`src/rtl/regfile_scoreboard.sv`:
```
// Multi-port register file with a per-register busy scoreboard. Register 0 is hardwired to zero.
// Reads are combinational, with optional same-cycle forwarding from active write ports.
module regfile_scoreboard #(
  parameter int XLEN   = 32,
  parameter int NREGS  = 32,
  parameter int NRD    = 2,
  parameter int NWR    = 1,
  parameter int BYPASS = 1,
  localparam int AW    = $clog2(NREGS)
) (
  input  logic                  clk,
  input  logic                  reset,
  input  logic [NRD*AW-1:0]     rd_addr,
  output logic [NRD*XLEN-1:0]   rd_data,
  output logic [NRD-1:0]        rd_busy,
  input  logic [NWR-1:0]        wr_en,
  input  logic [NWR*AW-1:0]     wr_addr,
  input  logic [NWR*XLEN-1:0]   wr_data,
  input  logic                  iss_valid,
  input  logic [AW-1:0]         iss_rd,
  output logic [NREGS-1:0]      busy_vec,
  output logic [NREGS*XLEN-1:0] dbg_regs
);

  logic [XLEN-1:0]  regs_q [NREGS];
  logic [XLEN-1:0]  regs_d [NREGS];
  logic [NREGS-1:0] busy_q;
  logic [NREGS-1:0] busy_d;
  logic [XLEN-1:0]  rdat_s [NRD];
  logic             rbsy_s [NRD];

  // A write forwards only to a real, nonzero register, so out-of-range and x0 reads stay zero.
  function automatic logic fwd_hit(input logic en, input logic [AW-1:0] wa,
                                   input logic [AW-1:0] ra);
    return (BYPASS != 0) && en && (wa == ra) && (ra != {AW{1'b0}}) &&
           (int'(ra) < NREGS);
  endfunction

  // Next-state: later write ports overwrite earlier ones; an issue overrides a same-cycle clear.
  always_comb begin
    regs_d    = regs_q;
    busy_d    = busy_q;
    regs_d[0] = {XLEN{1'b0}};
    busy_d[0] = 1'b0;
    for (int n = 1; n < NREGS; n++) begin
      for (int j = 0; j < NWR; j++) begin
        regs_d[n] = (wr_en[j] && (wr_addr[j*AW +: AW] == AW'(n))) ?
                    wr_data[j*XLEN +: XLEN] : regs_d[n];
        busy_d[n] = (wr_en[j] && (wr_addr[j*AW +: AW] == AW'(n))) ? 1'b0 : busy_d[n];
      end
      busy_d[n] = busy_d[n] | (iss_valid & (iss_rd == AW'(n)));
    end
  end

  // State registers with synchronous active-low reset.
  always_ff @(posedge clk) begin
    if (!reset) begin
      for (int n = 0; n < NREGS; n++) begin
        regs_q[n] <= {XLEN{1'b0}};
      end
      busy_q <= {NREGS{1'b0}};
    end else begin
      regs_q <= regs_d;
      busy_q <= busy_d;
    end
  end

  // Read ports: a decoded lookup that yields zero for unmatched addresses, then forwarding.
  always_comb begin
    for (int i = 0; i < NRD; i++) begin
      rdat_s[i] = {XLEN{1'b0}};
      rbsy_s[i] = 1'b0;
      for (int n = 0; n < NREGS; n++) begin
        rdat_s[i] = (rd_addr[i*AW +: AW] == AW'(n)) ? regs_q[n] : rdat_s[i];
        rbsy_s[i] = (rd_addr[i*AW +: AW] == AW'(n)) ? busy_q[n] : rbsy_s[i];
      end
      for (int j = 0; j < NWR; j++) begin
        rdat_s[i] = fwd_hit(wr_en[j], wr_addr[j*AW +: AW], rd_addr[i*AW +: AW]) ?
                    wr_data[j*XLEN +: XLEN] : rdat_s[i];
        rbsy_s[i] = fwd_hit(wr_en[j], wr_addr[j*AW +: AW], rd_addr[i*AW +: AW]) ?
                    1'b0 : rbsy_s[i];
      end
    end
  end

  for (genvar i = 0; i < NRD; i++) begin : g_rd
    assign rd_data[i*XLEN +: XLEN] = rdat_s[i];
    assign rd_busy[i]              = rbsy_s[i];
  end

  for (genvar n = 0; n < NREGS; n++) begin : g_dbg
    assign dbg_regs[n*XLEN +: XLEN] = regs_q[n];
  end

  assign busy_vec = busy_q;

endmodule

```
`config.mk`:
```
export PLATFORM = ihp-sg13g2
export DESIGN_NAME = regfile_scoreboard
export DESIGN_NICKNAME = d
export VERILOG_FILES = /design/src/rtl/regfile_scoreboard.sv
export SDC_FILE = /design/constraint.sdc
export NUM_CORES = 2
export LEC_CHECK = 0
export BUFFER_PORTS_ARGS = -buffer_cell sg13g2_buf_2
export CAP_MARGIN = 20
export CORE_MARGIN = 17
export CORE_UTILIZATION = 45
export CTS_BUF_LIST = sg13g2_buf_4
export CTS_CLUSTER_DIAMETER = 40
export DETAILED_ROUTE_END_ITERATION = 8
export PLACE_DENSITY = 0.74
export SETUP_SLACK_MARGIN = 0.05
export SLEW_MARGIN = 20
export SYNTH_ARGS = -nofsm -noshare
export SYNTH_HDL_FRONTEND = slang
export SYNTH_SLANG_ARGS = --single-unit
export TNS_END_PERCENT = 100
```
`constraint.sdc`:
```
create_clock -name clk -period 2.03 [get_ports clk]
set_input_delay 0.406 -clock clk [delete_from_list [all_inputs] [get_ports clk]]
set_output_delay 0.406 -clock clk [all_outputs]
set_load 0.005 [all_outputs]
```
==> flow_metrics.tcl <==
set metrics [dict create \
    fin_area_sq_mm 0.150 \
    firstDrtPassIters 9 \
    hold_viol_final 0 \
    gp_congestion 0.730 \
    synth_area_leader_cell "dfrbpq_1" \
    crit_chain "buf_8 > buf_2 > or3_2 > buf_1 > nor2_2 > buf_1 > buf_4 > a22oi_1 > nand4_1 > nor4_2 > a22oi_1 > buf_2 > buf_2" \
    dp_cells 9420 \
    grt-ovfl-total 0 \
    post-dp-hpwl_um 443000 \
    violations "design-rule violations, max-fanout violations, negative setup slack" \
    vias 74337 \
    combPwrFrac 0.083 \
    path_class "in2out" \
    placed_area_sq_mm 0.138 \
    seq_power_share 0.659 \
    setup_viol 67 \
    drtIter0Drc 12291 \
    p_clk_frac 0.258 \
    tightest_slew_ps 514 \
    rows 131 \
    powerDensity_mw_per_mm2 279 \
    whs_ps 67.9 \
    layout.cells.non_filler 10268 \
    post-route-period-util 1.22 \
    syn_inst 6440 \
    drive_gt1_frac 0.296 \
    drv_fanout 1 \
    clockBufferDepth 4 \
    period_minus_slack_ps 2470 \
    initial_utilization 0.455 \
    grt_pass1_vias 66733 \
    yosysTopAreaCellShare 0.445 \
    setup_slack_ps -441 \
    max_clock_freq_mhz 405 \
    layout.nets 10182 \
    required_ps 1620 \
    totalWireLength_um 554000 \
    synth_area_leaders "dfrbpq_1 44%, mux2_1 13%, a22oi_1 8.2%" \
    start_kind "input port" \
    slowest_delay_ps 240 \
    internal_power_mw 33.6 \
    core_area_sq_mm 0.248 \
    seq_area_frac_synth 0.445 \
    fin_tns_setup_ps -16920 \
    ys.flop_type "dfrbpq_1" \
    die_h_um 534 \
    clk_pin_slew_ps 50 \
    crit_top_cell "buf_2" \
    skew_ps 0 \
    io_buffers 1144 \
    htreeDepth 5 \
    ir_worst_vdd_uv 9050 \
    holdCritPathClass "in2reg" \
    crit_fanout 7 \
    ys_seq_elements 1023 \
    rsz0062_at_grt "true" \
    yosys_warnings 1 \
    grtUsageTotal 0.237 \
    synthDistinctLibCells 42 \
    route.antenna.remaining_nets 0 \
    crit_arrival_ps 2060 \
    drc 45 \
    swShare 0.196 \
    power_leakage_nw 7280 \
    critPathSlowestCell "a22oi_1" \
    status "finished with violations" \
    die_w_um 534 \
    clkSinkCount 1023 \
    syn2layout_area_growth_pct 33.0 \
    antenna_found_initial 5 \
    root_buffer "buf_4" \
    cts_buffers 238 \
    vias_per_cell 7.24 \
    grt_max_degree 17 \
    grt_pass1_wl_um 712000 \
    synth_most_common_cell "dfrbpq_1" \
    ios 1178 \
    cts_tree "done" \
    drv_slew 0 \
    clk_latency_ps 760 \
    dieArea_sq_mm 0.286 \
    nWellTaps 0 \
    end_kind "output pin" \
    switching_power_mw 8.18 \
    diodes 0 \
    wire_per_inst_um 54.0 \
    slew_headroom 0.795 \
    cap_violations 0 \
    synth_top_cells_by_count "1023 x dfrbpq_1, 854 x a22oi_1, 780 x mux2_1" \
    syn_avg_cell_area_sq_um 17.5 \
    postLayoutCoreUtil 0.605 \
    netlist_area_sq_mm 0.113 \
]
==> critical path: cells and delay by family <==
kind | cells | cell delay, ps
buf+inv | 7 | 750
simple gates | 4 | 490
compound gates | 2 | 390
==> flip-flops by register name (all words and copies together), names as in the netlist <==
name	count
dbg_regs	992
busy_vec	31
==> final cells by class <==
cell class	count	area, sq um
flip-flops and latches	1023	50900
clock inverters	141	1230
multi-input cells	4565	51000
fillers	12647	97800
inverters	63	361
clock buffers	241	3500
repair buffers	3179	35100
tie cells	1056	7660
==> routing by layer <==
| layer | global-route usage | vias up | wire length [um] | share of wire |
|---|---|---|---|---|
| Metal1 | - | 30106 | - | - |
| Metal2 | 0.455 | 32837 | 189000 | 0.34 |
| Metal3 | 0.394 | 8826 | 242000 | 0.44 |
| Metal4 | 0.0768 | 2568 | 90300 | 0.16 |
| Metal5 | 0.0318 | - | 32900 | 0.059 |
==> power by group through the flow <==
| stage | clock network (mW) | logic [mW] | registers, mW |
|---|---|---|---|
| floorplan | 0 | 1.70 | 27.8 |
| global placement | 0 | 2.92 | 27.9 |
| detailed placement | 0 | 2.96 | 27.9 |
| CTS | 10.5 | 3.20 | 27.5 |
| global route | 11.4 | 3.53 | 27.5 |
| finish | 10.8 | 3.46 | 27.6 |
==> kinds of logic after synthesis <==
family,share of synthesized area
buffers and inverters,0.109
AND/OR/NAND/NOR,0.194
multiplexers,0.127
other,0.000129
XOR/XNOR,0.00103
AO/OA/AOI/OAI,0.124
flip-flops,0.445
==> path summary, 6_finish.rpt <==
path | startpoint | slack [ps] | to | cells after the start
max | rd_addr[8] | -440 | rd_data[39] | 13
max reg2reg | busy_vec[1]$_SDFF_PN0_ | 1020 | busy_vec[1]$_SDFF_PN0_ | 3
min reg2reg | dbg_regs[422]$_SDFFE_PN0P_ | 340 | dbg_regs[422]$_SDFFE_PN0P_ | 2
min | iss_valid | 70 | busy_vec[27]$_SDFF_PN0_ | 5
==> through the flow <==
stage                     power [mW]  setup WS (ps)
after global routing            42.5           -528
after detailed placement        30.9           -615
after CTS                       41.2           -368
after global placement          30.8           -489
final                           41.8           -441
after floorplan                 29.5            246
==> cells in the final DEF, fill, tap and decap left out, drive strengths merged <==
cell and n:
nand3b 27, inv 204, a221oi 29, a21oi 421
and4 28, dfrbpq 1023, mux4 4, dlygate4sd3 36
a21o 9, tiehi 1023, o21ai 42, nand3 140
or2 26, xor2 6, nor2 511, or4 4
mux2 780, nor3 90, and3 19, nand2b 53
buf 3384, nand2 202, and2 653, tielo 33
nand4 160, xnor2 2, a22oi 854, nor2b 446
nor4 49, or3 10
==> what timing repair did <==
action	in CTS	in global routing
gates resized for setup	663	135
setup endpoints to repair	66	67
pin swaps	250	115
setup buffers	357	77
hold buffers	33	3
cloned	0	0
hold endpoints to repair	119	12
No activity file was read; power rests on OpenSTA's default activity.
